This run uses the ASAP7 PDK with modified .lib files. The gates' delay, capacitance and power values were changed, so the results differ from those of the original ASAP7. The other PDK files (.lef, .gds, wire RC) are unchanged.

--- src/rtl/vga_timing_pkg.sv ---
`default_nettype none
// ============================================================================
// Module      : vga_timing_pkg
// Description : Shared timing constants for the pixel-timing generator.
//               Holds the 640x480@60 line/frame geometry, the derived
//               totals and the raster-position width used by every layer.
// Revision    : 1.0 - initial release
// ============================================================================
package vga_timing_pkg;

   // Width of hpos/vpos as seen by the downstream layers.
   localparam int POS_W     = 10;
   localparam int POS_LIMIT = 1 << POS_W;

   // Horizontal geometry, in pixel ticks.
   localparam int H_ACTIVE  = 640;
   localparam int H_FP      = 16;
   localparam int H_SYNC    = 96;
   localparam int H_BP      = 48;

   // Vertical geometry, in lines.
   localparam int V_ACTIVE  = 480;
   localparam int V_FP      = 10;
   localparam int V_SYNC    = 2;
   localparam int V_BP      = 33;

   localparam int H_TOTAL   = H_ACTIVE + H_FP + H_SYNC + H_BP;   // 800
   localparam int V_TOTAL   = V_ACTIVE + V_FP + V_SYNC + V_BP;   // 525

endpackage : vga_timing_pkg
`default_nettype wire

--- src/rtl/vga_axis_counter.sv ---
`default_nettype none
// ============================================================================
// Module      : vga_axis_counter
// Description : One raster axis. A wrapping counter 0..TOTAL-1 that advances
//               when en is high, with a terminal-count flag and decodes of
//               the active and sync windows taken from the next count value,
//               so a register loaded from them lines up with the count.
// Ports       : clk, reset (async, active-high), en (advance enable)
//               count       - current position
//               terminal    - count == TOTAL-1
//               active_next - next count < ACTIVE
//               sync_next   - next count in [SYNC_START, SYNC_END)
// Revision    : 1.0 - initial release
// ============================================================================
module vga_axis_counter
   import vga_timing_pkg::*;
#(
   parameter int WIDTH      = POS_W,
   parameter int TOTAL      = H_TOTAL,
   parameter int ACTIVE     = H_ACTIVE,
   parameter int SYNC_START = H_ACTIVE + H_FP,
   parameter int SYNC_END   = H_ACTIVE + H_FP + H_SYNC
)(
   input  logic             clk,
   input  logic             reset,
   input  logic             en,
   output logic [WIDTH-1:0] count,
   output logic             terminal,
   output logic             active_next,
   output logic             sync_next
);

   localparam logic [WIDTH-1:0] C_LAST       = WIDTH'(TOTAL - 1);
   localparam logic [WIDTH-1:0] C_ACTIVE     = WIDTH'(ACTIVE);
   localparam logic [WIDTH-1:0] C_SYNC_START = WIDTH'(SYNC_START);
   localparam logic [WIDTH-1:0] C_SYNC_END   = WIDTH'(SYNC_END);

   logic [WIDTH-1:0] r_count;
   logic [WIDTH-1:0] w_count_next;
   logic             w_terminal;

   assign w_terminal = (r_count == C_LAST);

   always_comb begin
      w_count_next = r_count;
      if (en) begin
         w_count_next = w_terminal ? '0 : r_count + 1'b1;
      end
   end

   always_ff @(posedge clk or posedge reset) begin
      if (reset) begin
         r_count <= '0;
      end else begin
         r_count <= w_count_next;
      end
   end

   assign count       = r_count;
   assign terminal    = w_terminal;
   assign active_next = (w_count_next < C_ACTIVE);
   assign sync_next   = (w_count_next >= C_SYNC_START) && (w_count_next < C_SYNC_END);

endmodule : vga_axis_counter
`default_nettype wire

--- src/rtl/vga_timing_gen.sv ---
`default_nettype none
// ============================================================================
// Module      : vga_timing_gen
// Description : Parameterised, clock-enabled raster timing generator.
//               Produces hpos/vpos, hsync/vsync, display_on, line/frame
//               start strobes and an 8-bit frame counter for the video
//               layers downstream.
// Ports       : clk         - pixel-domain clock
//               reset       - asynchronous, active-high reset
//               pix_en      - pixel tick enable
//               hpos, vpos  - raster position
//               display_on  - inside the visible area
//               hsync/vsync - SYNC_ACTIVE level inside the sync windows
//               line_start  - one-clock pulse when hpos wraps to 0
//               frame_start - one-clock pulse when (hpos,vpos) wraps to (0,0)
//               frame       - frame counter, wraps 255 -> 0
// Build macro : VGA_TIMING_SYNC_DELAY_EN - when defined, hsync/vsync and
//               display_on pass through one extra pix_en-qualified stage
//               and lag hpos/vpos by one pixel tick.
// Revision    : 1.0 - initial release
// ============================================================================
module vga_timing_gen
   import vga_timing_pkg::*;
#(
   parameter int H_ACTIVE    = vga_timing_pkg::H_ACTIVE,
   parameter int H_FP        = vga_timing_pkg::H_FP,
   parameter int H_SYNC      = vga_timing_pkg::H_SYNC,
   parameter int H_BP        = vga_timing_pkg::H_BP,
   parameter int V_ACTIVE    = vga_timing_pkg::V_ACTIVE,
   parameter int V_FP        = vga_timing_pkg::V_FP,
   parameter int V_SYNC      = vga_timing_pkg::V_SYNC,
   parameter int V_BP        = vga_timing_pkg::V_BP,
   parameter bit SYNC_ACTIVE = 1'b0
)(
   input  logic             clk,
   input  logic             reset,
   input  logic             pix_en,
   output logic [POS_W-1:0] hpos,
   output logic [POS_W-1:0] vpos,
   output logic             display_on,
   output logic             hsync,
   output logic             vsync,
   output logic             line_start,
   output logic             frame_start,
   output logic [7:0]       frame
);

   localparam int H_TOTAL = H_ACTIVE + H_FP + H_SYNC + H_BP;
   localparam int V_TOTAL = V_ACTIVE + V_FP + V_SYNC + V_BP;

   // Geometry that does not fit the position width is a build error.
   if (H_TOTAL > POS_LIMIT) begin : g_h_total_check
      $error("vga_timing_gen: H_TOTAL exceeds the position range");
   end
   if (V_TOTAL > POS_LIMIT) begin : g_v_total_check
      $error("vga_timing_gen: V_TOTAL exceeds the position range");
   end

   logic w_h_term, w_h_active_next, w_h_sync_next;
   logic w_v_term, w_v_active_next, w_v_sync_next;
   logic w_v_en;
   logic w_line_wrap, w_frame_wrap;

   logic       r_hsync, r_vsync, r_display_on;
   logic       r_line_start, r_frame_start;
   logic [7:0] r_frame;

   // Vertical axis advances only on the last pixel of a line.
   assign w_v_en       = pix_en & w_h_term;
   assign w_line_wrap  = pix_en & w_h_term;
   assign w_frame_wrap = w_line_wrap & w_v_term;

   vga_axis_counter #(
      .WIDTH      (POS_W),
      .TOTAL      (H_TOTAL),
      .ACTIVE     (H_ACTIVE),
      .SYNC_START (H_ACTIVE + H_FP),
      .SYNC_END   (H_ACTIVE + H_FP + H_SYNC)
   ) u_h_axis (
      .clk         (clk),
      .reset       (reset),
      .en          (pix_en),
      .count       (hpos),
      .terminal    (w_h_term),
      .active_next (w_h_active_next),
      .sync_next   (w_h_sync_next)
   );

   vga_axis_counter #(
      .WIDTH      (POS_W),
      .TOTAL      (V_TOTAL),
      .ACTIVE     (V_ACTIVE),
      .SYNC_START (V_ACTIVE + V_FP),
      .SYNC_END   (V_ACTIVE + V_FP + V_SYNC)
   ) u_v_axis (
      .clk         (clk),
      .reset       (reset),
      .en          (w_v_en),
      .count       (vpos),
      .terminal    (w_v_term),
      .active_next (w_v_active_next),
      .sync_next   (w_v_sync_next)
   );

   // Decoded outputs load from the next-state position so they describe the
   // same (hpos,vpos) that is visible in this cycle. After reset display_on
   // stays 0 at (0,0) until the first enabled tick. Strobes are cleared on
   // every cycle they are not firing, so a pulse is one clk wide even when
   // pix_en is only asserted intermittently.
   always_ff @(posedge clk or posedge reset) begin
      if (reset) begin
         r_hsync       <= ~SYNC_ACTIVE;
         r_vsync       <= ~SYNC_ACTIVE;
         r_display_on  <= 1'b0;
         r_line_start  <= 1'b0;
         r_frame_start <= 1'b0;
         r_frame       <= 8'd0;
      end else begin
         r_line_start  <= w_line_wrap;
         r_frame_start <= w_frame_wrap;
         if (pix_en) begin
            r_hsync      <= w_h_sync_next ? SYNC_ACTIVE : ~SYNC_ACTIVE;
            r_vsync      <= w_v_sync_next ? SYNC_ACTIVE : ~SYNC_ACTIVE;
            r_display_on <= w_h_active_next & w_v_active_next;
            if (w_frame_wrap) begin
               r_frame <= r_frame + 8'd1;
            end
         end
      end
   end

`ifdef VGA_TIMING_SYNC_DELAY_EN
   // One extra pixel-tick stage for layers that register rgb one cycle
   // after they see the position.
   logic r_hsync_d, r_vsync_d, r_display_on_d;

   always_ff @(posedge clk or posedge reset) begin
      if (reset) begin
         r_hsync_d      <= ~SYNC_ACTIVE;
         r_vsync_d      <= ~SYNC_ACTIVE;
         r_display_on_d <= 1'b0;
      end else if (pix_en) begin
         r_hsync_d      <= r_hsync;
         r_vsync_d      <= r_vsync;
         r_display_on_d <= r_display_on;
      end
   end

   assign hsync      = r_hsync_d;
   assign vsync      = r_vsync_d;
   assign display_on = r_display_on_d;
`else
   assign hsync      = r_hsync;
   assign vsync      = r_vsync;
   assign display_on = r_display_on;
`endif

   assign line_start  = r_line_start;
   assign frame_start = r_frame_start;
   assign frame       = r_frame;

endmodule : vga_timing_gen
`default_nettype wire

--- config.mk ---
export PLATFORM = asap7
export DESIGN_NAME = vga_timing_gen
export DESIGN_NICKNAME = d
export VERILOG_FILES = /design/src/rtl/vga_timing_pkg.sv /design/src/rtl/vga_axis_counter.sv /design/src/rtl/vga_timing_gen.sv
export SDC_FILE = /design/constraint.sdc
export NUM_CORES = 1
export LEC_CHECK = 0
export BUFFER_PORTS_ARGS = -buffer_cell BUFx2_ASAP7_75t_R
export CORE_ASPECT_RATIO = 1.5
export CORE_MARGIN = 3
export CORE_UTILIZATION = 45
export CORNER = WC
export CTS_CLUSTER_DIAMETER = 10
export CTS_CLUSTER_SIZE = 25
export DETAILED_ROUTE_END_ITERATION = 16
export HOLD_SLACK_MARGIN = 10.0
export PLACE_DENSITY_LB_ADDON = 0.15
export SYNTH_ARGS = -nofsm -noshare
export SYNTH_HDL_FRONTEND = slang
export SYNTH_SLANG_ARGS = --single-unit
export WC_NLDM_LIB_FILES = /design/modified/asap7sc7p5t_AO_RVT_SS_nldm_211120.lib /design/modified/asap7sc7p5t_INVBUF_RVT_SS_nldm_220122.lib /design/modified/asap7sc7p5t_OA_RVT_SS_nldm_211120.lib /design/modified/asap7sc7p5t_SIMPLE_RVT_SS_nldm_211120.lib /design/modified/asap7sc7p5t_SEQ_RVT_SS_nldm_220123.lib
--- constraint.sdc ---
# times in ps, capacitances in fF
create_clock -name clk -period 1860 [get_ports clk]
set_clock_uncertainty 20 [all_clocks]
set_input_delay 0 -clock clk [delete_from_list [all_inputs] [get_ports clk]]
set_output_delay 0 -clock clk [all_outputs]
set_load 1 [all_outputs]
--- asap7_excerpts/config.mk ---
# From asap7/config.mk (excerpt)
# The design's config.mk overrides what is set with ?=.
export DONT_USE_CELLS          = *x1p*_ASAP7* *xp*_ASAP7*
export DONT_USE_CELLS          += SDF* ICG*
export IO_PLACER_H             ?= M4
export IO_PLACER_V             ?= M5
export PLACE_DENSITY ?= 0.60
export MIN_ROUTING_LAYER       ?= M2
export MIN_CLK_ROUTING_LAYER   ?= M4
export MAX_ROUTING_LAYER       ?= M7
--- asap7_excerpts/tech.lef ---
# From asap7/lef/asap7_tech_1x_201209.lef (excerpt)
LAYER M2
  TYPE ROUTING ;
  DIRECTION HORIZONTAL ;
  WIDTH 0.018 ;
  PITCH 0.045 0.036 ;
END M2
LAYER M3
  TYPE ROUTING ;
  DIRECTION VERTICAL ;
  PITCH 0.036 ;
  WIDTH 0.018 ;
END M3
LAYER M4
  TYPE ROUTING ;
  DIRECTION HORIZONTAL ;
  PITCH 0.048 ;
  WIDTH 0.024 ;
END M4
LAYER M5
  TYPE ROUTING ;
  DIRECTION VERTICAL ;
  PITCH 0.048 ;
  WIDTH 0.024 ;
END M5
LAYER M6
  TYPE ROUTING ;
  DIRECTION HORIZONTAL ;
  PITCH 0.064 ;
  WIDTH 0.032 ;
END M6
LAYER M7
  TYPE ROUTING ;
  DIRECTION VERTICAL ;
  PITCH 0.064 ;
  WIDTH 0.032 ;
  TYPE ROUTING ;
  DIRECTION VERTICAL ;
END M7
# From asap7/lef/asap7sc7p5t_28_R_1x_220121a.lef (excerpt)
SITE asap7sc7p5t
  CLASS CORE ;
  SIZE 0.054 BY 0.270 ;
END asap7sc7p5t
--- asap7_excerpts/setRC.tcl ---
# From asap7/setRC.tcl (excerpt)
# Resistance in kohm and capacitance in fF, per um of wire. Final timing uses extracted values instead.
set_layer_rc -layer M2 -resistance 4.62311E-02 -capacitance 1.84542E-01
set_layer_rc -layer M3 -resistance 3.63251E-02 -capacitance 1.53955E-01
set_layer_rc -layer M4 -resistance 2.03083E-02 -capacitance 1.89434E-01
set_layer_rc -layer M5 -resistance 1.93005E-02 -capacitance 1.71593E-01
set_layer_rc -layer M6 -resistance 1.18619E-02 -capacitance 1.76146E-01
set_layer_rc -layer M7 -resistance 1.25311E-02 -capacitance 1.47030E-01
set_wire_rc -signal -resistance 3.23151E-02 -capacitance 1.73323E-01
set_wire_rc -clock -resistance 5.13971E-02 -capacitance 1.44549E-01
--- asap7_excerpts/modified/cells.lib ---
/* Modified .lib (not the original ASAP7 values) */
/* An excerpt, not the whole library; the values are the modified ones that the flow read. Cells:
   for some kinds of gate, the type with the most instances after synthesis (run 1). Some cells of
   the worst setup path after layout (run 1) are included. Some of that path's arcs have their delay
   table, with only the index points near the path's slews and loads. Where several tables fit an
   arc's edges, the slowest sets its delay; tables that set no delay on this path are left out.
   Further tables are examples, with their first few index points only. Units and nominal
   conditions, the same in each file, are given once. Other cells, attributes and tables are
   omitted. */
/* /design/modified/asap7sc7p5t_AO_RVT_SS_nldm_211120.lib (modified) */
library (asap7sc7p5t_AO_RVT_SS_nldm_211120) {
  delay_model : table_lookup;
  capacitive_load_unit (1,ff);
  leakage_power_unit : "1pW";
  time_unit : "1ps";
  voltage_unit : "1V";
  nom_voltage : 0.63;
  lu_table_template (delay_template_7x7_x1) {
    variable_1 : input_net_transition;
    variable_2 : total_output_net_capacitance;
  }
  cell (AO21x1_ASAP7_75t_R) {
    area : 0.08748;
    leakage_power () {
      value : 3031.58;
    }
    pin (Y) {
      direction : output;
      function : "(A1 * A2) + (B)";
      max_capacitance : 46.08;
    }
    pin (A1) {
      direction : input;
      capacitance : 0.622552;
      rise_capacitance : 0.622552;
      fall_capacitance : 0.613543;
    }
    pin (A2) {
      direction : input;
      capacitance : 0.639185;
      rise_capacitance : 0.638897;
      fall_capacitance : 0.639185;
    }
    pin (B) {
      direction : input;
      capacitance : 0.640261;
      rise_capacitance : 0.635663;
      fall_capacitance : 0.640261;
    }
  }
  cell (AO31x2_ASAP7_75t_R) {
    area : 0.23328;
    pin (Y) {
      direction : output;
      function : "(A1 * A2 * A3) + (B)";
      max_capacitance : 92.16;
      timing () {
        related_pin : "A2";
        timing_sense : positive_unate;
        timing_type : combinational;
        cell_fall (delay_template_7x7_x1) {
          index_1 ("40, 80");
          index_2 ("1.44, 2.88");
          values ( \
            "42.0771, 47.3667", \
            "49.7225, 55.2801" \
          );
        }
      }
    }
    pin (A1) {
      direction : input;
      capacitance : 1.24007;
      rise_capacitance : 1.22964;
      fall_capacitance : 1.24007;
    }
    pin (A2) {
      direction : input;
      capacitance : 1.15218;
      rise_capacitance : 1.15218;
      fall_capacitance : 1.14934;
    }
    pin (A3) {
      direction : input;
      capacitance : 1.14089;
      rise_capacitance : 1.14089;
      fall_capacitance : 1.13529;
    }
    pin (B) {
      direction : input;
      capacitance : 1.03966;
      rise_capacitance : 1.03966;
      fall_capacitance : 1.03915;
    }
  }
}
/* /design/modified/asap7sc7p5t_INVBUF_RVT_SS_nldm_220122.lib (modified) */
library (asap7sc7p5t_INVBUF_RVT_SS_nldm_211120) {
  lu_table_template (delay_template_7x7_x1) {
    variable_1 : input_net_transition;
    variable_2 : total_output_net_capacitance;
  }
  power_lut_template (power_template_7x7_x1) {
    variable_1 : input_transition_time;
    variable_2 : total_output_net_capacitance;
  }
  cell (BUFx2_ASAP7_75t_R) {
    area : 0.0729;
    pin (Y) {
      direction : output;
      function : "A";
      max_capacitance : 92.16;
      timing () {
        related_pin : "A";
        timing_sense : positive_unate;
        timing_type : combinational;
        cell_fall (delay_template_7x7_x1) {
          index_1 ("10, 20, 40");
          index_2 ("1.44, 2.88");
          values ( \
            "36.6777, 42.468", \
            "41.198, 47.0087", \
            "49.9865, 55.8069" \
          );
        }
      }
    }
    pin (A) {
      direction : input;
      capacitance : 0.653385;
      rise_capacitance : 0.653385;
      fall_capacitance : 0.653224;
    }
  }
  cell (BUFx6f_ASAP7_75t_R) {
    area : 0.1458;
    leakage_power () {
      value : 7355.02;
    }
    pin (Y) {
      direction : output;
      function : "A";
      max_capacitance : 184.32;
    }
    pin (A) {
      direction : input;
      capacitance : 1.44382;
      rise_capacitance : 1.44382;
      fall_capacitance : 1.44225;
    }
  }
  cell (INVx1_ASAP7_75t_R) {
    area : 0.04374;
    leakage_power () {
      value : 1322.39;
    }
    pin (Y) {
      direction : output;
      function : "!A";
      max_capacitance : 46.08;
      timing () {
        related_pin : "A";
        timing_sense : negative_unate;
        timing_type : combinational;
        cell_rise (delay_template_7x7_x1) {
          index_1 ("5, 10, 20");
          index_2 ("0.72, 1.44, 2.88");
          values ( \
            "14.4072, 21.2038, 34.6241", \
            "16.973, 23.8164, 37.2521", \
            "22.0545, 29.0418, 42.5076" \
          );
        }
      }
      internal_power () {
        related_pin : "A";
        rise_power (power_template_7x7_x1) {
          index_1 ("5, 10");
          index_2 ("0.72, 1.44, 2.88");
          values ( \
            "0.121766, 0.123645, 0.124982", \
            "0.118285, 0.120964, 0.122539" \
          );
        }
      }
    }
    pin (A) {
      direction : input;
      capacitance : 0.64243;
      rise_capacitance : 0.64243;
      fall_capacitance : 0.641704;
    }
  }
}
/* /design/modified/asap7sc7p5t_OA_RVT_SS_nldm_211120.lib (modified) */
library (asap7sc7p5t_OA_RVT_SS_nldm_211120) {
  lu_table_template (delay_template_7x7_x1) {
    variable_1 : input_net_transition;
    variable_2 : total_output_net_capacitance;
  }
  cell (OAI21x1_ASAP7_75t_R) {
    area : 0.11664;
    leakage_power () {
      value : 2157.41;
    }
    pin (Y) {
      direction : output;
      function : "(!A1 * !A2) + (!B)";
      max_capacitance : 46.08;
      timing () {
        related_pin : "A1";
        timing_sense : negative_unate;
        timing_type : combinational;
        cell_rise (delay_template_7x7_x1) {
          index_1 ("5, 10");
          index_2 ("0.72, 1.44");
          values ( \
            "16.7744, 21.965", \
            "18.3404, 23.5064" \
          );
        }
      }
    }
    pin (A1) {
      direction : input;
      capacitance : 1.17219;
      rise_capacitance : 1.17219;
      fall_capacitance : 1.16107;
    }
    pin (A2) {
      direction : input;
      capacitance : 0.996778;
      rise_capacitance : 0.996778;
      fall_capacitance : 0.994649;
    }
    pin (B) {
      direction : input;
      capacitance : 1.33102;
      rise_capacitance : 1.32997;
      fall_capacitance : 1.33102;
    }
  }
}
/* /design/modified/asap7sc7p5t_SIMPLE_RVT_SS_nldm_211120.lib (modified) */
library (asap7sc7p5t_SIMPLE_RVT_SS_nldm_211120) {
  lu_table_template (delay_template_7x7_x1) {
    variable_1 : input_net_transition;
    variable_2 : total_output_net_capacitance;
  }
  power_lut_template (power_template_7x7_x1) {
    variable_1 : input_transition_time;
    variable_2 : total_output_net_capacitance;
  }
  cell (AND2x2_ASAP7_75t_R) {
    area : 0.08748;
    leakage_power () {
      value : 3952.31;
    }
    pin (Y) {
      direction : output;
      function : "(A * B)";
      max_capacitance : 92.16;
      timing () {
        related_pin : "A";
        timing_sense : positive_unate;
        timing_type : combinational;
        cell_rise (delay_template_7x7_x1) {
          index_1 ("5, 10");
          index_2 ("1.44, 2.88, 5.76");
          values ( \
            "33.148, 39.7945, 51.5011", \
            "34.8184, 41.4616, 53.1764" \
          );
        }
      }
    }
    pin (A) {
      direction : input;
      capacitance : 0.639919;
      rise_capacitance : 0.639919;
      fall_capacitance : 0.62513;
    }
    pin (B) {
      direction : input;
      capacitance : 0.701255;
      rise_capacitance : 0.70054;
      fall_capacitance : 0.701255;
    }
  }
  cell (NAND2x1_ASAP7_75t_R) {
    area : 0.08748;
    leakage_power () {
      value : 1325.87;
    }
    pin (Y) {
      direction : output;
      function : "(!A) + (!B)";
      max_capacitance : 46.08;
      timing () {
        related_pin : "A";
        timing_sense : negative_unate;
        timing_type : combinational;
        cell_rise (delay_template_7x7_x1) {
          index_1 ("5, 10");
          index_2 ("0.72, 1.44, 2.88");
          values ( \
            "24.3049, 32.0116, 47.1004", \
            "26.9746, 34.7475, 49.8989" \
          );
        }
      }
    }
    pin (A) {
      direction : input;
      capacitance : 1.14687;
      rise_capacitance : 1.14687;
      fall_capacitance : 1.1066;
    }
    pin (B) {
      direction : input;
      capacitance : 1.14631;
      rise_capacitance : 1.1462;
      fall_capacitance : 1.14631;
    }
  }
  cell (NOR2x1_ASAP7_75t_R) {
    area : 0.08748;
    leakage_power () {
      value : 2015.27;
    }
    pin (Y) {
      direction : output;
      function : "(!A * !B)";
      max_capacitance : 46.08;
      timing () {
        related_pin : "A";
        timing_sense : negative_unate;
        timing_type : combinational;
        cell_rise (delay_template_7x7_x1) {
          index_1 ("5, 10, 20");
          index_2 ("0.72, 1.44");
          values ( \
            "15.6181, 20.8262", \
            "17.446, 22.6928", \
            "20.6105, 25.8964" \
          );
        }
      }
    }
    pin (A) {
      direction : input;
      capacitance : 1.25987;
      rise_capacitance : 1.22354;
      fall_capacitance : 1.25987;
    }
    pin (B) {
      direction : input;
      capacitance : 1.28058;
      rise_capacitance : 1.28058;
      fall_capacitance : 1.27827;
    }
  }
  cell (OR2x2_ASAP7_75t_R) {
    area : 0.08748;
    pin (Y) {
      direction : output;
      function : "(A) + (B)";
      max_capacitance : 92.16;
      timing () {
        related_pin : "A";
        timing_sense : positive_unate;
        timing_type : combinational;
        cell_fall (delay_template_7x7_x1) {
          index_1 ("40, 80, 160, 320");
          index_2 ("1.44, 2.88, 5.76");
          values ( \
            "57.1256, 63.8389, 75.012", \
            "67.2142, 74.2955, 85.6572", \
            "80.528, 87.933, 100.007", \
            "97.547, 105.753, 118.527" \
          );
        }
      }
    }
    pin (A) {
      direction : input;
      capacitance : 0.676439;
      rise_capacitance : 0.664439;
      fall_capacitance : 0.676439;
    }
    pin (B) {
      direction : input;
      capacitance : 0.696154;
      rise_capacitance : 0.696154;
      fall_capacitance : 0.694715;
    }
  }
  cell (OR3x1_ASAP7_75t_R) {
    area : 0.08748;
    leakage_power () {
      value : 2163.13;
    }
    pin (Y) {
      direction : output;
      function : "(A) + (B) + (C)";
      max_capacitance : 46.08;
    }
    pin (A) {
      direction : input;
      capacitance : 0.785326;
      rise_capacitance : 0.785326;
      fall_capacitance : 0.784268;
    }
    pin (B) {
      direction : input;
      capacitance : 0.730591;
      rise_capacitance : 0.721162;
      fall_capacitance : 0.730591;
    }
    pin (C) {
      direction : input;
      capacitance : 0.731336;
      rise_capacitance : 0.718561;
      fall_capacitance : 0.731336;
    }
  }
  cell (TIEHIx1_ASAP7_75t_R) {
    area : 0.04374;
    leakage_power () {
      value : 1.33165;
    }
    pin (H) {
      direction : output;
      function : "1";
    }
  }
  cell (XNOR2x1_ASAP7_75t_R) {
    area : 0.17496;
    pin (Y) {
      direction : output;
      function : "(A * B) + (!A * !B)";
      max_capacitance : 46.08;
      timing () {
        related_pin : "B";
        timing_sense : positive_unate;
        timing_type : combinational;
        when : "A";
        cell_fall (delay_template_7x7_x1) {
          index_1 ("40, 80");
          index_2 ("1.44, 2.88");
          values ( \
            "62.1018, 72.3334", \
            "76.4681, 86.9811" \
          );
        }
      }
    }
    pin (A) {
      direction : input;
      capacitance : 1.69958;
      rise_capacitance : 1.685;
      fall_capacitance : 1.69958;
    }
    pin (B) {
      direction : input;
      capacitance : 1.71034;
      rise_capacitance : 1.70332;
      fall_capacitance : 1.71034;
    }
  }
  cell (XNOR2x2_ASAP7_75t_R) {
    area : 0.16038;
    leakage_power () {
      value : 3345.56;
    }
    pin (Y) {
      direction : output;
      function : "(A * B) + (!A * !B)";
      max_capacitance : 92.16;
      internal_power () {
        related_pin : "B";
        when : "!A";
        rise_power (power_template_7x7_x1) {
          index_1 ("5, 10");
          index_2 ("1.44, 2.88");
          values ( \
            "0.337792, 0.342612", \
            "0.334701, 0.339419" \
          );
        }
      }
    }
    pin (A) {
      direction : input;
      capacitance : 1.10067;
      rise_capacitance : 1.09968;
      fall_capacitance : 1.10067;
    }
    pin (B) {
      direction : input;
      capacitance : 1.04773;
      rise_capacitance : 1.04773;
      fall_capacitance : 0.943851;
    }
  }
}
/* /design/modified/asap7sc7p5t_SEQ_RVT_SS_nldm_220123.lib (modified) */
library (asap7sc7p5t_SEQ_RVT_SS_nldm_220123) {
  lu_table_template (delay_template_7x7) {
    variable_1 : input_net_transition;
    variable_2 : total_output_net_capacitance;
  }
  power_lut_template (passive_power_template_7x1) {
    variable_1 : input_transition_time;
  }
  cell (DFFASRHQNx1_ASAP7_75t_R) {
    area : 0.37908;
    leakage_power () {
      value : 4765.22;
    }
    pin (QN) {
      direction : output;
      function : "IQN";
      max_capacitance : 46.08;
      timing () {
        related_pin : "CLK";
        timing_sense : non_unate;
        timing_type : rising_edge;
        cell_fall (delay_template_7x7) {
          index_1 ("40, 80, 160");
          index_2 ("2.88, 5.76");
          values ( \
            "138.453, 162.885", \
            "151.606, 176.063", \
            "170.241, 194.702" \
          );
        }
      }
    }
    pin (CLK) {
      direction : input;
      capacitance : 0.420963;
      rise_capacitance : 0.420963;
      fall_capacitance : 0.420394;
      internal_power () {
        when : "(!D * !RESETN * !SETN * !QN)";
        rise_power (passive_power_template_7x1) {
          index_1 ("5, 10");
          values ( \
            "0.2059, 0.204375" \
          );
        }
      }
    }
    pin (D) {
      direction : input;
      capacitance : 0.511977;
      rise_capacitance : 0.511977;
      fall_capacitance : 0.506042;
    }
    pin (RESETN) {
      direction : input;
      capacitance : 0.682904;
      rise_capacitance : 0.682904;
      fall_capacitance : 0.680034;
    }
    pin (SETN) {
      direction : input;
      capacitance : 0.995618;
      rise_capacitance : 0.995618;
      fall_capacitance : 0.995123;
    }
    ff (IQN,IQNN) {
      clear : "!SETN";
      clocked_on : "CLK";
      next_state : "!D";
      preset : "!RESETN";
    }
  }
}
The following results are with the modified .lib, not the original.
* Yosys cells after proc, flatten, opt, wreduce, memory -nomap -nowiden
Cells that the tools add are included.
Cells by class: $add $sub $neg 3, order comparisons 6, eq/ne operators 2, multiplexer cells 6, bitwise gates (word level) 3, reduce and logical (&&, ||, !) cells 3
Operators by type and width (count):
- $mux W10 | 4
- $add A10 B1 Y10 const B | 2
- $eq A10 B10 Y1 const B | 2
- $lt A10 B10 Y1 const B | 2
- $lt A10 B9 Y1 const B | 2
- $ge A10 B10 Y1 const B | 1
- $ge A10 B9 Y1 const B | 1
- $add A8 B1 Y8 const B | 1
- $and A1 B1 Y1 | 3
- $logic_and A1 B1 Y1 | 2
- $mux W1 | 2
- $reduce_and A2 Y1 | 1
Storage, ports and cells: register bits after elaboration 33, output and inout bits 33

* Depth between registers and ports, before layout
Gate-level depths: netlist (run 1).
depth after elaboration 6, mapped depth 8, mapped depth without buffers 6

* By module
From an unflattened synthesis (run 1), not the netlist that was laid out.
Second synthesis, totals: cell total of the unflattened synthesis 173, area, all modules 25.719 µm²
Modules (own cells, without submodules):
- vga_axis_counter (u_h_axis) | instances 1, cells an instance 63, area an instance 8.821 µm², seq. area each 3.791 µm²
- vga_timing_gen | instances 1, cells an instance 55, area an instance 8.821 µm², seq. area each 4.928 µm²
- vga_axis_counter (u_v_axis) | instances 1, cells an instance 55, area an instance 8.077 µm², seq. area each 3.791 µm²

* Worst setup path before layout (run 1)
Ideal clock, no wire load.
path type flip-flop to flip-flop, from reg u_h_axis.r_count[3] (netlist: u_h_axis.count[3]), to reg r_vsync (netlist: vsync), setup time 15.1 ps, arrival time 664.5 ps, data required time 1824.9 ps, setup slack 1160.4 ps, cell stages (with the launch flop) 8, buffers on the path 1, clock period less this slack 699.6 ps, cell sequence DFFASRHQNx1 -> OR2x2 -> OR5x1 -> BUFx6f -> OR4x1 -> XNOR2x1 -> OR5x1 -> OA22x2
On the way: cells in the longest elaborated chain, start to end 6, elaborated cells between the ends (all ways) 7
RTL lines:
- start: declaration | RTL line vga_axis_counter.sv:38 | logic [WIDTH-1:0] r_count;
- start signal: assignment | RTL line vga_axis_counter.sv:55 | r_count <= w_count_next;
- $eq A10 B10 Y1 (*) | RTL line vga_axis_counter.sv:42 | assign w_terminal = (r_count == C_LAST);
- $and A1 B1 Y1 (*) | RTL line vga_timing_gen.sv:69 | assign w_v_en = pix_en & w_h_term;
- $mux W10 (*) | RTL line vga_axis_counter.sv:46 | if (en) begin
- $ge A10 B9 Y1 or $lt A10 B9 Y1 (tied branches) | RTL line vga_axis_counter.sv:62 | assign sync_next = (w_count_next >= C_SYNC_START) && (w_count_next < C_SYNC_END);
- $logic_and A1 B1 Y1 (*) | RTL line vga_axis_counter.sv:62
- $mux W1 (*) | RTL line vga_timing_gen.sv:123 | r_vsync <= w_v_sync_next ? SYNC_ACTIVE : ~SYNC_ACTIVE;
- end signal: assignment | RTL line vga_timing_gen.sv:113 | r_vsync <= ~SYNC_ACTIVE;
- end signal: assignment | RTL line vga_timing_gen.sv:123
- end: declaration | RTL line vga_timing_gen.sv:64 | logic r_hsync, r_vsync, r_display_on;
Mark *: on every way between the ends. The rest lies on a longest branch, timed or not. A chain may end at the register's enable or synchronous reset.

* Worst setup path after layout (run 1)
from reg u_h_axis.r_count[3] (netlist: u_h_axis.count[3]), to reg r_display_on (netlist: display_on)
On the way: cells in the longest elaborated chain, start to end 5, elaborated cells between the ends (all ways) 9
RTL lines:
- $add A10 B1 Y10 or $eq A10 B10 Y1 (tied branches) | RTL line vga_axis_counter.sv:47, vga_axis_counter.sv:42
- $mux W10 or $and A1 B1 Y1 (tied branches) | RTL line vga_axis_counter.sv:47, vga_timing_gen.sv:69
- $mux W10 | RTL line vga_axis_counter.sv:46
- $lt A10 B10 Y1 or $lt A10 B9 Y1 (tied branches) | RTL line vga_axis_counter.sv:61 | assign active_next = (w_count_next < C_ACTIVE);
- $and A1 B1 Y1 (*) | RTL line vga_timing_gen.sv:124 | r_display_on <= w_h_active_next & w_v_active_next;
- end signal: assignment | RTL line vga_timing_gen.sv:124
- end: declaration | RTL line vga_timing_gen.sv:64
Marked as above.

* Cells and area after synthesis (run 1), for the excerpt's cell types
Instances and area:
- DFFASRHQNx1 | count 33, area of all instances 12.510 µm²
- INVx1 | count 30, area of all instances 1.312 µm²
- XNOR2x2 | count 17, area of all instances 2.726 µm²
- OR3x1 | count 10, area of all instances 0.875 µm²
- AND2x2 | count 9, area of all instances 0.787 µm²
- NOR2x1 | count 8, area of all instances 0.700 µm²
- AO21x1 | count 5, area of all instances 0.437 µm²
- OR2x2 | count 4, area of all instances 0.350 µm²
- XNOR2x1 | count 3, area of all instances 0.525 µm²
- BUFx6f | count 2, area of all instances 0.292 µm²
- OAI21x1 | count 2, area of all instances 0.233 µm²
- NAND2x1 | count 2, area of all instances 0.175 µm²
- AO31x2 | count 1, area of all instances 0.233 µm²
- TIEHIx1 | count 1, area of all instances 0.044 µm²
- types not in the excerpt (19) | count 42, area of all instances 5.001 µm²
- all cells | count 169, area of all instances 26.200 µm²

* Worst setup path after layout (run 1), arc by arc
Extracted parasitics: loads include the wires, and delays are computed at the effective capacitance, not at the whole load.
Launch: path type flip-flop to flip-flop, clock arrival at the launching flip-flop 99.9 ps
Arc by arc:
- DFFASRHQNx1 | timing arc CLK to QN, edges rise to fall, wire delay to the input 0.0 ps, input transition 53.2 ps, fanout 5, load capacitance 4.80 fF, cell delay 158.9 ps
- OR2x2 | timing arc A to Y, edges fall to fall, wire delay to the input 0.2 ps, input transition 97.7 ps, fanout 1, load capacitance 0.71 fF, cell delay 66.5 ps
- OR5x1 | timing arc E to Y, edges fall to fall, wire delay to the input 0.1 ps, input transition 21.1 ps, fanout 9, load capacitance 8.20 fF, cell delay 158.3 ps
- OR4x1 | timing arc B to Y, edges fall to fall, wire delay to the input 1.2 ps, input transition 136.9 ps, fanout 1, load capacitance 1.76 fF, cell delay 109.8 ps
- XNOR2x1 | timing arc B to Y, edges fall to fall, wire delay to the input 0.1 ps, input transition 46.7 ps, fanout 2, load capacitance 1.56 fF, cell delay 65.3 ps
- OR5x1 | timing arc D to Y, edges fall to fall, wire delay to the input 0.1 ps, input transition 57.7 ps, fanout 2, load capacitance 2.01 fF, cell delay 116.0 ps
- AO31x2 | timing arc A2 to Y, edges fall to fall, wire delay to the input 0.2 ps, input transition 53.9 ps, fanout 1, load capacitance 0.72 fF, cell delay 42.0 ps
- BUFx2 | timing arc A to Y, edges fall to fall, wire delay to the input 0.1 ps, input transition 12.9 ps, fanout 1, load capacitance 0.56 fF, cell delay 34.5 ps
End of the path: arrival time 853.3 ps, data required time 1941.7 ps, setup slack 1088.4 ps

The following results are with the modified .lib, not the original.
==> results of run 1 <==
[Yosys cell counts]
cell type                instances
AND2x2_ASAP7_75t_R               9
AND3x1_ASAP7_75t_R               3
AND4x1_ASAP7_75t_R               2
AND5x1_ASAP7_75t_R               1
AND5x2_ASAP7_75t_R               3
AO21x1_ASAP7_75t_R               5
AO22x1_ASAP7_75t_R               1
AO31x2_ASAP7_75t_R               1
AOI21x1_ASAP7_75t_R              3
AOI22x1_ASAP7_75t_R              1
BUFx6f_ASAP7_75t_R               2
DFFASRHQNx1_ASAP7_75t_R         33
INVx1_ASAP7_75t_R               30
INVx2_ASAP7_75t_R                7
INVx3_ASAP7_75t_R                2
NAND2x1_ASAP7_75t_R              2
NAND3x2_ASAP7_75t_R              1
NOR2x1_ASAP7_75t_R               8
NOR3x1_ASAP7_75t_R               1
OA211x2_ASAP7_75t_R              1
OA21x2_ASAP7_75t_R               2
OA22x2_ASAP7_75t_R               1
OAI21x1_ASAP7_75t_R              2
OR2x2_ASAP7_75t_R                4
OR3x1_ASAP7_75t_R               10
OR3x2_ASAP7_75t_R                1
OR4x1_ASAP7_75t_R                5
OR4x2_ASAP7_75t_R                1
OR5x1_ASAP7_75t_R                5
OR5x2_ASAP7_75t_R                1
TIEHIx1_ASAP7_75t_R              1
XNOR2x1_ASAP7_75t_R              3
XNOR2x2_ASAP7_75t_R             17
[path summary, 6_finish.rpt]
path | from | to | depth (start not counted)
setup / recovery | u_h_axis.count[3] | display_on | 7
hold / removal | reset | frame[4] | 6
setup reg to reg | u_h_axis.count[3] | display_on | 7
hold reg to reg | hsync | hsync | 1
max in group asynchronous | reset | hsync | 6
min in group clk | pix_en | hsync | 5
[logic make-up after synthesis]
logic type             synth area share [%]
buffers and inverters                  8.24
AO/OA/AOI/OAI                          7.62
XOR/XNOR                               12.4
other                                 0.167
flip-flops                             47.7
AND/OR/NAND/NOR                        23.8
[flip-flops by register name (all words and copies together), names as in the netlist]
register and count:
u_h_axis.count 10, u_v_axis.count 10, frame 8, display_on 1, frame_start 1, hsync 1
line_start 1, vsync 1
[area by class of cell]
class	count	share of cell area [%]
sequential	33	38.0
multi-input combinational	94	34.9
timing repair buffer	44	9.73
tap	66	5.84
inverter	39	5.71
tie	33	4.38
clock buffer	6	1.37
clock inverter	1	0.133
[metrics by stage]
step	hold slack [ps]	cells	total power, mW
2_1_floorplan	24.2	201	0.0334
3_3_place_gp	7.58	301	0.0378
3_5_place_dp	8.77	301	0.0378
4_1_cts	18.5	316	0.0452
5_1_grt	18.2	316	0.0468
6_report	20.5	316	0.0447
[power groups by stage]
stage / registers (mW) / clock network (mW) / logic (mW)
global placement: 0.0211 / 0 / 0.0168
CTS: 0.0207 / 0.00756 / 0.0170
global route: 0.0210 / 0.00808 / 0.0177
floorplan: 0.0206 / 0 / 0.0127
finish: 0.0207 / 0.00736 / 0.0167
detailed placement: 0.0211 / 0 / 0.0167
[layout by cell type (no fill, tap or decap), types with 8 or more instances in the layout]
cell type,count
AND2x2_ASAP7_75t_R,9
INVx1_ASAP7_75t_R,30
TIEHIx1_ASAP7_75t_R,33
NOR2x1_ASAP7_75t_R,8
DFFASRHQNx1_ASAP7_75t_R,33
OR3x1_ASAP7_75t_R,10
INVx2_ASAP7_75t_R,8
XNOR2x2_ASAP7_75t_R,17
BUFx2_ASAP7_75t_R,49
[metal layers]
| metal | vias to the layer above | global-route usage (%) |
|---|---|---|
| M7 | - | 0 |
| M6 | 0 | 0 |
| M5 | 0 | 1.22 |
| M4 | 21 | 2.52 |
| M3 | 100 | 6.74 |
| M2 | 969 | 6.70 |
| M1 | 670 | - |
[repair_timing]
action                                  CTS  global route
hold buffers                              8             0
endpoints found under the hold margin    36             0
endpoints found under the setup margin    0             0
[critical path, cell delays in order, from the launching register on]
cell and delay (ps):
DFFASRHQNx1_ASAP7_75t_R 159, OR2x2_ASAP7_75t_R 67, OR5x1_ASAP7_75t_R 158, OR4x1_ASAP7_75t_R 110, XNOR2x1_ASAP7_75t_R 65, OR5x1_ASAP7_75t_R 116, AO31x2_ASAP7_75t_R 42, BUFx2_ASAP7_75t_R 34
==> run summary, run 1 <==
The run finished with clean final reports. Ranked by total cell area, the synthesized netlist is headed by DFFASRHQNx1_ASAP7_75t_R, XNOR2x2_ASAP7_75t_R, INVx1_ASAP7_75t_R. The routed design uses 77 um of M4 wire. The effective utilization at floorplan came out at 47.8%.

The leakage power summed over all cells is 429 nW. The warning count from the yosys run is 1. The library cell with the largest summed area after synthesis is DFFASRHQNx1_ASAP7_75t_R. Combinational logic is responsible for 37.3% of the overall power.

The fraction of synthesized cell area taken by the top area cell type came out at 47.7%. The synthesized area per cell is 0.155 um2. In this run, CTS created clock tree buffers numbering 5.

The number of nets with antenna violations after detailed routing came out at 0. The number of diodes came out at 0. The number of max-slew violations in the final report came out at 0. In the final layout, the share of cells above drive strength 1 is 40.8%.

The maximum clock insertion buffer count came out at 2. The maximum fanout encountered on the critical timing path is 9. Routability-driven placement finished with a final weighted congestion of 0.502. The number of global-route vias before repair came out at 1,606. Detailed placement finished with a half-perimeter wire length of 432 um.

STA classifies the critical path startpoint as a flop. The sum of negative setup slack is 0 ps. Entering global routing, the biggest net connects 27 pins. The maximum operating frequency is 1.30 GHz. The area enclosed by the die boundary came out at 188 um2. Global routing consumed, over all layers together, 3.50% of the routing resources.

After synthesis, the netlist uses 33 different library cells. In this run, post-CTS repair resized a total of 0 instances. The worst min-delay path class is input pin to async pin. The slew of the pin with the lowest slew margin came out at 221 ps. The worst path uses 41.5% of the clock period. The overall via count from detail_route came out at 1,760. The register-to-register setup slack is 1088 ps.

The power density of the placed cells came out at 1360 nW/um2. The hold violation count in the final report is 0. The count of filler cells inserted in the layout is 312.

For this design the total switching power over the nets is 18.5 uW. The finished cells cover 33.0 um2. The share of power burned in the clock network came out at 16.5%. After detailed routing, the average wire length per cell comes to 1.70 um.

The routed wire length on M3 came out at 253 um. The cell area that synthesis handed to floorplanning was 26.2 um2. The count of routing violations after the opening detailed-route iteration came out at 21. The first global-routing pass estimated 837 um of wire.

In this run the core area contains 33 standard-cell rows. The post-detailed-routing wire length is 537 um. Cell internal power was estimated by the tool at 25.8 uW. The core outline area is 54.9 um2. For this run the aggregate overflow at the end of global routing stands at 0. The max-cap check violation count came out at 0. The clock slew seen by the registers of the worst setup and hold paths came out at 55 ps.

The top metal layer carrying routed signals is M5. The endpoint class of the critical path is a flop. The area of placed instances is 31.9 um2. In the routed design, unresolved DRC markers number 0. The number of H-tree levels came out at 2.

The TritonCTS sink count came out at 33. In this run the clock root is driven by a BUFx2_ASAP7_75t_R. The layout overhead on the synthesized area is 25.8%. Setup violations remaining at the end of the flow were counted as 0. The slack of the critical path is 1088 ps. The detailed-routing iteration count for the pre-antenna-repair pass is 3. Synthesis produced 169 cells.

The area of the multi-input gates came out at 11.5 um2. The final layout net count came out at 253. The endpoint arrival time on the critical path came out at 853 ps. The final critical delay including setup and external delays is 772 ps. Summing all flip-flop and latch instances after layout gives 12.5 um2.

The total I/O pin count came out at 36. The number of setup buffers added after CTS came out at 0. The floorplan step set the die width to 12.2 um. The floorplan step set the die height to 15.3 um.

The total of flip-flops plus latches after synthesis came out at 33. The headroom to the max-slew limit is 31.1%. The length of routed wiring on M2 came out at 181 um. The maximum ir drop on the vdd rail is 0.247 mV. Setup repair after global routing left no endpoint under its margin.

Of the total power, the share spent switching nets is 41.3%. Buffers placed on the I/O ports in this run total 35. The relative contribution of sequential cells to total power came out at 46.3%. TritonCTS built the clock tree. The sequential share of the synthesized area came out at 47.7%. The later pin in the worst-skew pair is clocked with a latency of 102 ps.

The kind of critical path is flop to flop. The worst slack at placement is 1120 ps. At the worst endpoint, the required time is 1942 ps. The final cell utilization of the core came out at 60.1%. Dividing the detail-routed via count by the number of cells gives 5.57.
Note: power is estimated with default switching activity, not from simulation.
==> run 2, diff against run 1 <==
--- a/config.mk
+++ b/config.mk
@@ -5,6 +5,7 @@
 export SDC_FILE = /design/constraint.sdc
 export NUM_CORES = 1
 export LEC_CHECK = 0
+export ABC_AREA = 1
 export BUFFER_PORTS_ARGS = -buffer_cell BUFx2_ASAP7_75t_R
 export CORE_ASPECT_RATIO = 1.5
 export CORE_MARGIN = 3
==> constraint.sdc (replaced) <==
# times in ps, capacitances in fF
create_clock -name clk -period 810 [get_ports clk]
set_clock_uncertainty 20 [all_clocks]
set_input_delay 0 -clock clk [delete_from_list [all_inputs] [get_ports clk]]
set_output_delay 0 -clock clk [all_outputs]
set_load 1 [all_outputs]
The following results are with the modified .lib, not the original.
==> run summary, run 2 <==
The master cell of the clock root buffer is BUFx2_ASAP7_75t_R. The warning count from the yosys run came to 1 (unchanged). The count of filler cells inserted in the layout came out at 381 (+22%). The leakage power summed over all cells is 550 nW (+28%). The final critical delay including setup and external delays is 641 ps (-131 ps). The relative contribution of sequential cells to total power came out at 43.5% (-2.8 points).

The worst hold margin came out at 24.4 ps (+3.85 ps). The global-route wire length before repair came out at 942 um (+13%). The number of diodes is 0 (unchanged). The maximum fanout encountered on the critical timing path was 14 (+5).

The critical path ends at display_on. The share of power burned in the clock network came to 20.2% (+3.7 points). The effective utilization at floorplan is 46.6% (-1.2 points). The portion of total power attributed to combinational logic is 36.3% (-1.0 points). The maximum number of pins on one net before global-route repair is 21 (-22%).

The layout overhead on the synthesized area is 23.7%. The sequential share of the synthesized area came to 44.2% (-3.5 points). The worst min-delay path class is input pin to flop. The global placer's final weighted congestion is 0.515 (+2.6%). The number of core rows is 35 (+6.1%).

For this run, the leading register cell type out of synthesis is DFFASRHQNx1_ASAP7_75t_R. The number of setup buffers added after CTS is 0 (unchanged). The distinct cell type count of the synthesized netlist came to 29 (-12%). The number of DRC violations after detailed routing is 0 (unchanged).

The proportion of layout cells with a drive suffix above 1 is 36.1% (-4.7 points). The overall via count from detail_route came out at 1,883 (+7.0%). Yosys instantiated no cell more often than INVx1_ASAP7_75t_R. The setup violation total in the final timing report came out at 0 (unchanged). The fraction of synthesized cell area taken by the top area cell type came out at 44.2% (-3.5 points). The core outline area came out at 60.7 um2 (+11%). The number of H-tree levels came to 2 (unchanged). The number of max-slew violations in the final report is 0 (unchanged).

The worst-case reg-to-reg path depth was 10 (+3). The number of buffer cells added on primary ports came out at 35 (unchanged). The TritonCTS sink count was 33 (unchanged). The hold violation count in the final report is 0 (unchanged). The area of the multi-input gates came to 13.0 um2 (+13%). The top cell types in the final layout, fill and taps aside, are BUFx2_ASAP7_75t_R, INVx1_ASAP7_75t_R, DFFASRHQNx1_ASAP7_75t_R, TIEHIx1_ASAP7_75t_R, NOR2x1_ASAP7_75t_R.

The depth of the worst hold-timing path is 5. The footprint of the flip-flops and latches came out at 12.5 um2 (unchanged). The power density of the placed cells was 2490 nW/um2 (+83%). The part of the cycle the worst path needs came to 79.1% (+38 points). The final layout net count came out at 287 (+13%). The total of flip-flops plus latches after synthesis is 33 (unchanged). The max-cap check violation count is 0 (unchanged).

The post-synthesis instance area came out at 28.3 um2 (+8.0%). The number of buffers added by the clock tree synthesis step came to 5 (unchanged). The synthesized area per cell is 0.139 um2 (-11%). The clock slew seen by the registers of the worst setup and hold paths came out at 59 ps (+4 ps). The library cell with the largest summed area after synthesis is DFFASRHQNx1_ASAP7_75t_R. In this run the worst setup path begins at u_h_axis.count[5]. The remaining global-route overflow was 0 (unchanged). The clock latency of the later-clocked register in the worst-skew pair is 102 ps (about the same). The commonest cells after synthesis are INVx1_ASAP7_75t_R, DFFASRHQNx1_ASAP7_75t_R, NOR2x1_ASAP7_75t_R. The number of global-route vias before repair is 1,831 (+14%). The maximum operating frequency is 1.56 GHz (+20%). The post-detailed-routing wire length came out at 591 um (+10%). The instance count after placement with tap cells included came to 340 (+13%). The library cell used most frequently in the layout, excluding fill and tap cells, is BUFx2_ASAP7_75t_R. The worst slack at placement came out at 176 ps (-944 ps).

The slack of the critical path is 169 ps (-919 ps). The data required time at the worst endpoint is 858 ps (-1084 ps). The detailed-routing iteration count for the pre-antenna-repair pass came to 2 (-1). The internal power is 50.7 uW (+97%). The sum of negative setup slack came out at 0 ps (unchanged). The fraction of power spent switching nets was 41.2% (-0.14 points).

The total half-perimeter wirelength after legalization and detailed placement was 487 um (+13%). The worst setup path is of the flop to flop kind. The net switching power was 35.9 uW (+94%). The register-to-register setup slack is 169 ps (-919 ps). In the post-synthesis netlist, the biggest area contributors are DFFASRHQNx1_ASAP7_75t_R, XOR2x2_ASAP7_75t_R, NOR2x1_ASAP7_75t_R. The worst flop-to-flop path endpoint is display_on.

The number of standard cells in the layout, taps in and fillers out came to 355 (+12%). The run finished with clean final reports. The final instance area is 35.0 um2 (+6.3%).

Setup repair after global routing left no endpoint under its margin. The number of nets with antenna violations after detailed routing is 0 (unchanged). The headroom to the max-slew limit was 47.7% (+17 points). The maximum clock insertion buffer count came out at 2 (unchanged).

The width of the chip is 12.5 um (+2.0%). The share of async-settable or async-resettable flops after synthesis came out at 100% (unchanged). The area enclosed by the die boundary is 196 um2 (+4.4%). The total I/O pin count came to 36 (unchanged). The count of routing violations after the opening detailed-route iteration came to 28 (+33%). The number of vias per cell after detailed routing came out at 5.30 (-4.8%). TritonCTS built the clock tree. The area of placed instances came out at 34.0 um2 (+6.6%). The maximum ir drop on the vdd rail is 0.613 mV (+150%). The slew of the pin with the lowest slew margin is 167 ps (-53.4 ps). The worst setup path is captured at a flop. The per-cell routed wire length is 1.66 um (-2.0%). The endpoint arrival time on the critical path was 689 ps (-164 ps). The global-route usage over all layers is 3.81% (+0.31 points). The worst register-to-register path begins at u_h_axis.count[5]. The vertical die dimension is 15.7 um (+2.4%). The kind of start point of the critical path is a flop. The cell count after synthesis came to 204 (+21%).
-- run 2: worst min-delay path by stage --
stage                      start                end
after floorplan           pix_en              hsync
after global placement     reset  u_h_axis.count[8]
after detailed placement   reset        frame_start
after CTS                 pix_en              vsync
after global routing      pix_en              vsync
final                     pix_en              vsync
-- run 2: worst max-delay path, stage by stage (launching register included) --
cell                     delay, ps
DFFASRHQNx1_ASAP7_75t_R        164
INVx5_ASAP7_75t_R               42
NOR2x2_ASAP7_75t_R              26
AND3x4_ASAP7_75t_R              62
AND2x4_ASAP7_75t_R              58
AND2x2_ASAP7_75t_R              63
AOI21x1_ASAP7_75t_R             30
OAI21x1_ASAP7_75t_R             45
INVx5_ASAP7_75t_R               37
NOR3x2_ASAP7_75t_R              31
OAI21x1_ASAP7_75t_R             27
-- run 2: routing by layer --
| layer | vias to the layer above | global-route usage (%) | wire length, um |
|---|---|---|---|
| M1 | 748 | - | - |
| M2 | 1051 | 6.06 | 185 |
| M3 | 60 | 8.96 | 328 |
| M4 | 24 | 1.97 | 49 |
| M5 | 0 | 1.33 | 28 |
| M6 | 0 | 0 | 0 |
| M7 | - | 0 | 0 |
-- run 2: power groups by stage --
stage | Clock (mW) | Combinational (mW) | Sequential (mW)
detailed placement | 0 | 0.0317 | 0.0389
CTS | 0.0180 | 0.0323 | 0.0380
finish | 0.0176 | 0.0317 | 0.0379
global route | 0.0193 | 0.0340 | 0.0383
floorplan | 0 | 0.0247 | 0.0383
global placement | 0 | 0.0318 | 0.0387
-- run 2: per-stage QoR --
stage | utilization (%) | total power, mW
after floorplan | - | 0.0630
after global placement | 56.0 | 0.0705
after detailed placement | 56.0 | 0.0706
after CTS | 57.7 | 0.0883
after global routing | 57.7 | 0.0917
final | 57.7 | 0.0872
-- run 2: logic make-up (layout without fill, tap and decap cells) --
logic type / after synthesis / in the layout / share of synthesized area, %
xor+xnor: 16 / 16 / 9.07
flops: 33 / 33 / 44.2
simple gates: 77 / 77 / 27.3
compound gates: 26 / 26 / 9.74
buf+inv: 51 / 100 / 9.58
other cells: 1 / 33 / 0.155
-- run 2: final cells by class --
| type | count | share of cell area [%] |
|---|---|---|
| Clock inverter | 3 | 0.458 |
| Multi-Input combinational cell | 119 | 37.2 |
| Inverter | 48 | 6.45 |
| Tap cell | 70 | 5.83 |
| Clock buffer | 5 | 1.04 |
| Tie cell | 33 | 4.12 |
| Timing Repair Buffer | 44 | 9.16 |
| Sequential cell | 33 | 35.7 |
-- run 2: what timing repair did --
action | CTS | global route
resized for setup | 0 | 0
hold endpoints to repair | 18 | 0
hold buffers | 7 | 0
==> run 3, diff against run 2 <==
==> constraint.sdc (replaced) <==
# times in ps, capacitances in fF
create_clock -name clk -period 622 [get_ports clk]
set_clock_uncertainty 20 [all_clocks]
set_input_delay 0 -clock clk [delete_from_list [all_inputs] [get_ports clk]]
set_output_delay 0 -clock clk [all_outputs]
set_load 1 [all_outputs]
The following results are with the modified .lib, not the original.
==> run summary, run 3 (synthesis gave the netlist of run 2 again) <==
The area of placed instances is 34.7 um2 (+2.2%). The post-detailed-routing wire length came to 614 um (+3.9%). The TritonCTS sink count is 33 (unchanged). The sum of negative setup slack is 0 ps (unchanged). The final cell utilization of the core came to 59.8% (+2.1 points).

The number of diodes is 0 (unchanged). The clock latency of the later-clocked register in the worst-skew pair came out at 102 ps (about the same). The final critical delay including setup and external delays came out at 605 ps (-36.4 ps).

The final instance area came to 36.3 um2 (+3.6%). The power after layout came out at 117 uW (+34%). The proportion of layout cells with a drive suffix above 1 is 39.8% (+3.7 points). The max-cap check violation count came out at 0 (unchanged).

The endpoint class of the critical path is a flop. The top cell types in the final layout, fill and taps aside, are BUFx2_ASAP7_75t_R, INVx1_ASAP7_75t_R, DFFASRHQNx1_ASAP7_75t_R, TIEHIx1_ASAP7_75t_R, NOR2x1_ASAP7_75t_R. The global-route usage over all layers is 3.91% (+0.093 points). The number of max-slew violations in the final report is 0 (unchanged).

The footprint of the flip-flops and latches came out at 12.5 um2 (unchanged). The maximum clock insertion buffer count came out at 2 (unchanged). The root buffer cell chosen for the clock tree is BUFx2_ASAP7_75t_R. The number of core rows came out at 35 (unchanged). The effective utilization at floorplan came out at 46.6% (unchanged). The overall via count from detail_route came out at 1,961 (+4.1%). The worst slack at placement came out at 9.71 ps (-166 ps).

The maximum fanout encountered on the critical timing path came out at 9 (-5). The slew of the pin with the lowest slew margin is 163 ps (-3.74 ps). The instance count after placement with tap cells included is 350 (+2.9%). The count of filler cells inserted in the layout is 365 (-4.2%). The worst hold margin came out at 21.8 ps (-2.59 ps). The total I/O pin count was 36 (unchanged).

The number of H-tree levels came to 2 (unchanged). The setup violation total in the final timing report came out at 0 (unchanged). The final layout net count is 302 (+5.2%). The area of the multi-input gates is 13.1 um2 (+0.45%).

The tightest min-delay check is of the input pin to async pin type. The per-cell routed wire length came to 1.66 um (about the same). The number of global-route vias before repair is 1,962 (+7.2%). The number of standard cells in the layout, taps in and fillers out is 369 (+3.9%). The headroom to the max-slew limit came to 48.9% (+1.2 points). The total half-perimeter wirelength after legalization and detailed placement came out at 502 um (+3.1%). The flow ran to the end, and the final reports show no timing, DRC or antenna violations. The cell with the largest stage delay on the worst path is DFFASRHQNx1_ASAP7_75t_R. The number of DRC violations after detailed routing is 0 (unchanged).

The maximum operating frequency came out at 1.65 GHz (+6.0%). The power density of the placed cells was 3210 nW/um2 (+29%). The area enclosed by the die boundary is 196 um2 (unchanged).

The worst-case reg-to-reg path depth is 10 (unchanged). The kind of start point of the critical path is a flop. The global placer's final weighted congestion is 0.528 (+2.4%). The width of the chip is 12.5 um (unchanged). The number of vias per cell after detailed routing is 5.31 (+0.19%). The endpoint arrival time on the critical path is 652 ps (-37 ps). The critical path in this run is classified as flop to flop. TritonCTS built the clock tree. The remaining global-route overflow came to 0 (unchanged). The part of the cycle the worst path needs is 97.2% (+18 points). The vertical die dimension is 15.7 um (unchanged).

Setup repair after global routing could not meet its margin everywhere. The count of routing violations after the opening detailed-route iteration is 18 (-36%). The number of nets with antenna violations after detailed routing came to 0 (unchanged). The maximum ir drop on the vdd rail came out at 0.654 mV (+6.7%). The slack of the critical path came out at 17.3 ps (-152 ps).

The library cell used most frequently in the layout, excluding fill and tap cells, is BUFx2_ASAP7_75t_R. The core outline area came to 60.7 um2 (unchanged). The hold violation count in the final report is 0 (unchanged). The detailed-routing iteration count for the pre-antenna-repair pass came out at 2 (unchanged).

The maximum number of pins on one net before global-route repair is 20 (-4.8%). The number of buffer cells added on primary ports came to 35 (unchanged). The clock slew seen by the registers of the worst setup and hold paths is 56 ps (-3 ps). The number of buffers added by the clock tree synthesis step is 5 (unchanged). The layout overhead on the synthesized area came out at 28.2%.

The longest individual stage delay on the worst path is 153 ps (-11 ps). The global-route wire length before repair came out at 962 um (+2.1%). The critical path goes through INVx5 -> NOR2x2 -> AND3x4 -> AND2x4 -> AND2x4 -> AOI21x1 -> OAI21x1 -> INVx5 -> NOR3x2 -> OAI21x1. The leakage power summed over all cells came out at 595 nW (+8.1%).

The data required time at the worst endpoint came out at 670 ps (-188 ps).
==> run 3: changes by cell type in the layout (fill, tap and decap cells not counted), sizes merged <==
cell / previous run / this run
BUF: 49 / 65
INV: 51 / 49
==> run 3: where the power goes <==
group | total (mW) | switching (mW) | leakage (nW) | internal [mW]
logic | 0.0462 | 0.0251 | 502 | 0.0207
registers | 0.0479 | 0.00627 | 84.2 | 0.0415
clock network | 0.0224 | 0.0157 | 8.63 | 0.00673
total | 0.117 | 0.0470 | 595 | 0.0689
==> run 3: timing repair <==
item / in CTS / in global routing
resized for setup: 0 / 7
setup buffers: 0 / 4
hold endpoints to repair: 26 / 0
setup endpoints to repair: 0 / 4
hold buffers: 8 / 0
==> run 3: final timing paths <==
| path | start | endpoint | slack (ps) |
|---|---|---|---|
| max reg2reg | u_h_axis.count[5] | display_on | 17 |
| max | u_h_axis.count[5] | display_on | 17 |
| max in group asynchronous | reset | u_v_axis.count[9] | 408 |
| min | reset | vsync | 22 |
| min in group clk | pix_en | hsync | 29 |
| min reg2reg | hsync | hsync | 114 |
==> run 3: final cells by class <==
type	count	area share, %
repair buffers	59	12.2
clock buffers	6	1.25
well taps	70	5.62
flip-flops and latches	33	34.5
inverters	48	6.31
multi-input cells	119	36.1
tie cells	33	3.98
clock inverters	1	0.121
==> run 3: worst max-delay path: cells and delay by family (launching register included) <==
family	cells	cell delay (ps)
buffers and inverters	2	77
AO/OA/AOI/OAI	3	96
AND/OR/NAND/NOR	5	223
flip-flops	1	153
==> run 3: layer usage <==
metal | GRT usage [%] | vias up | routed length, um
M2 | 6.16 | 1070 | 176
M7 | 0 | - | 0
M4 | 2.14 | 25 | 64
M5 | 1.29 | 2 | 25
M1 | - | 777 | -
M3 | 9.19 | 87 | 347
M6 | 0 | 0 | 0
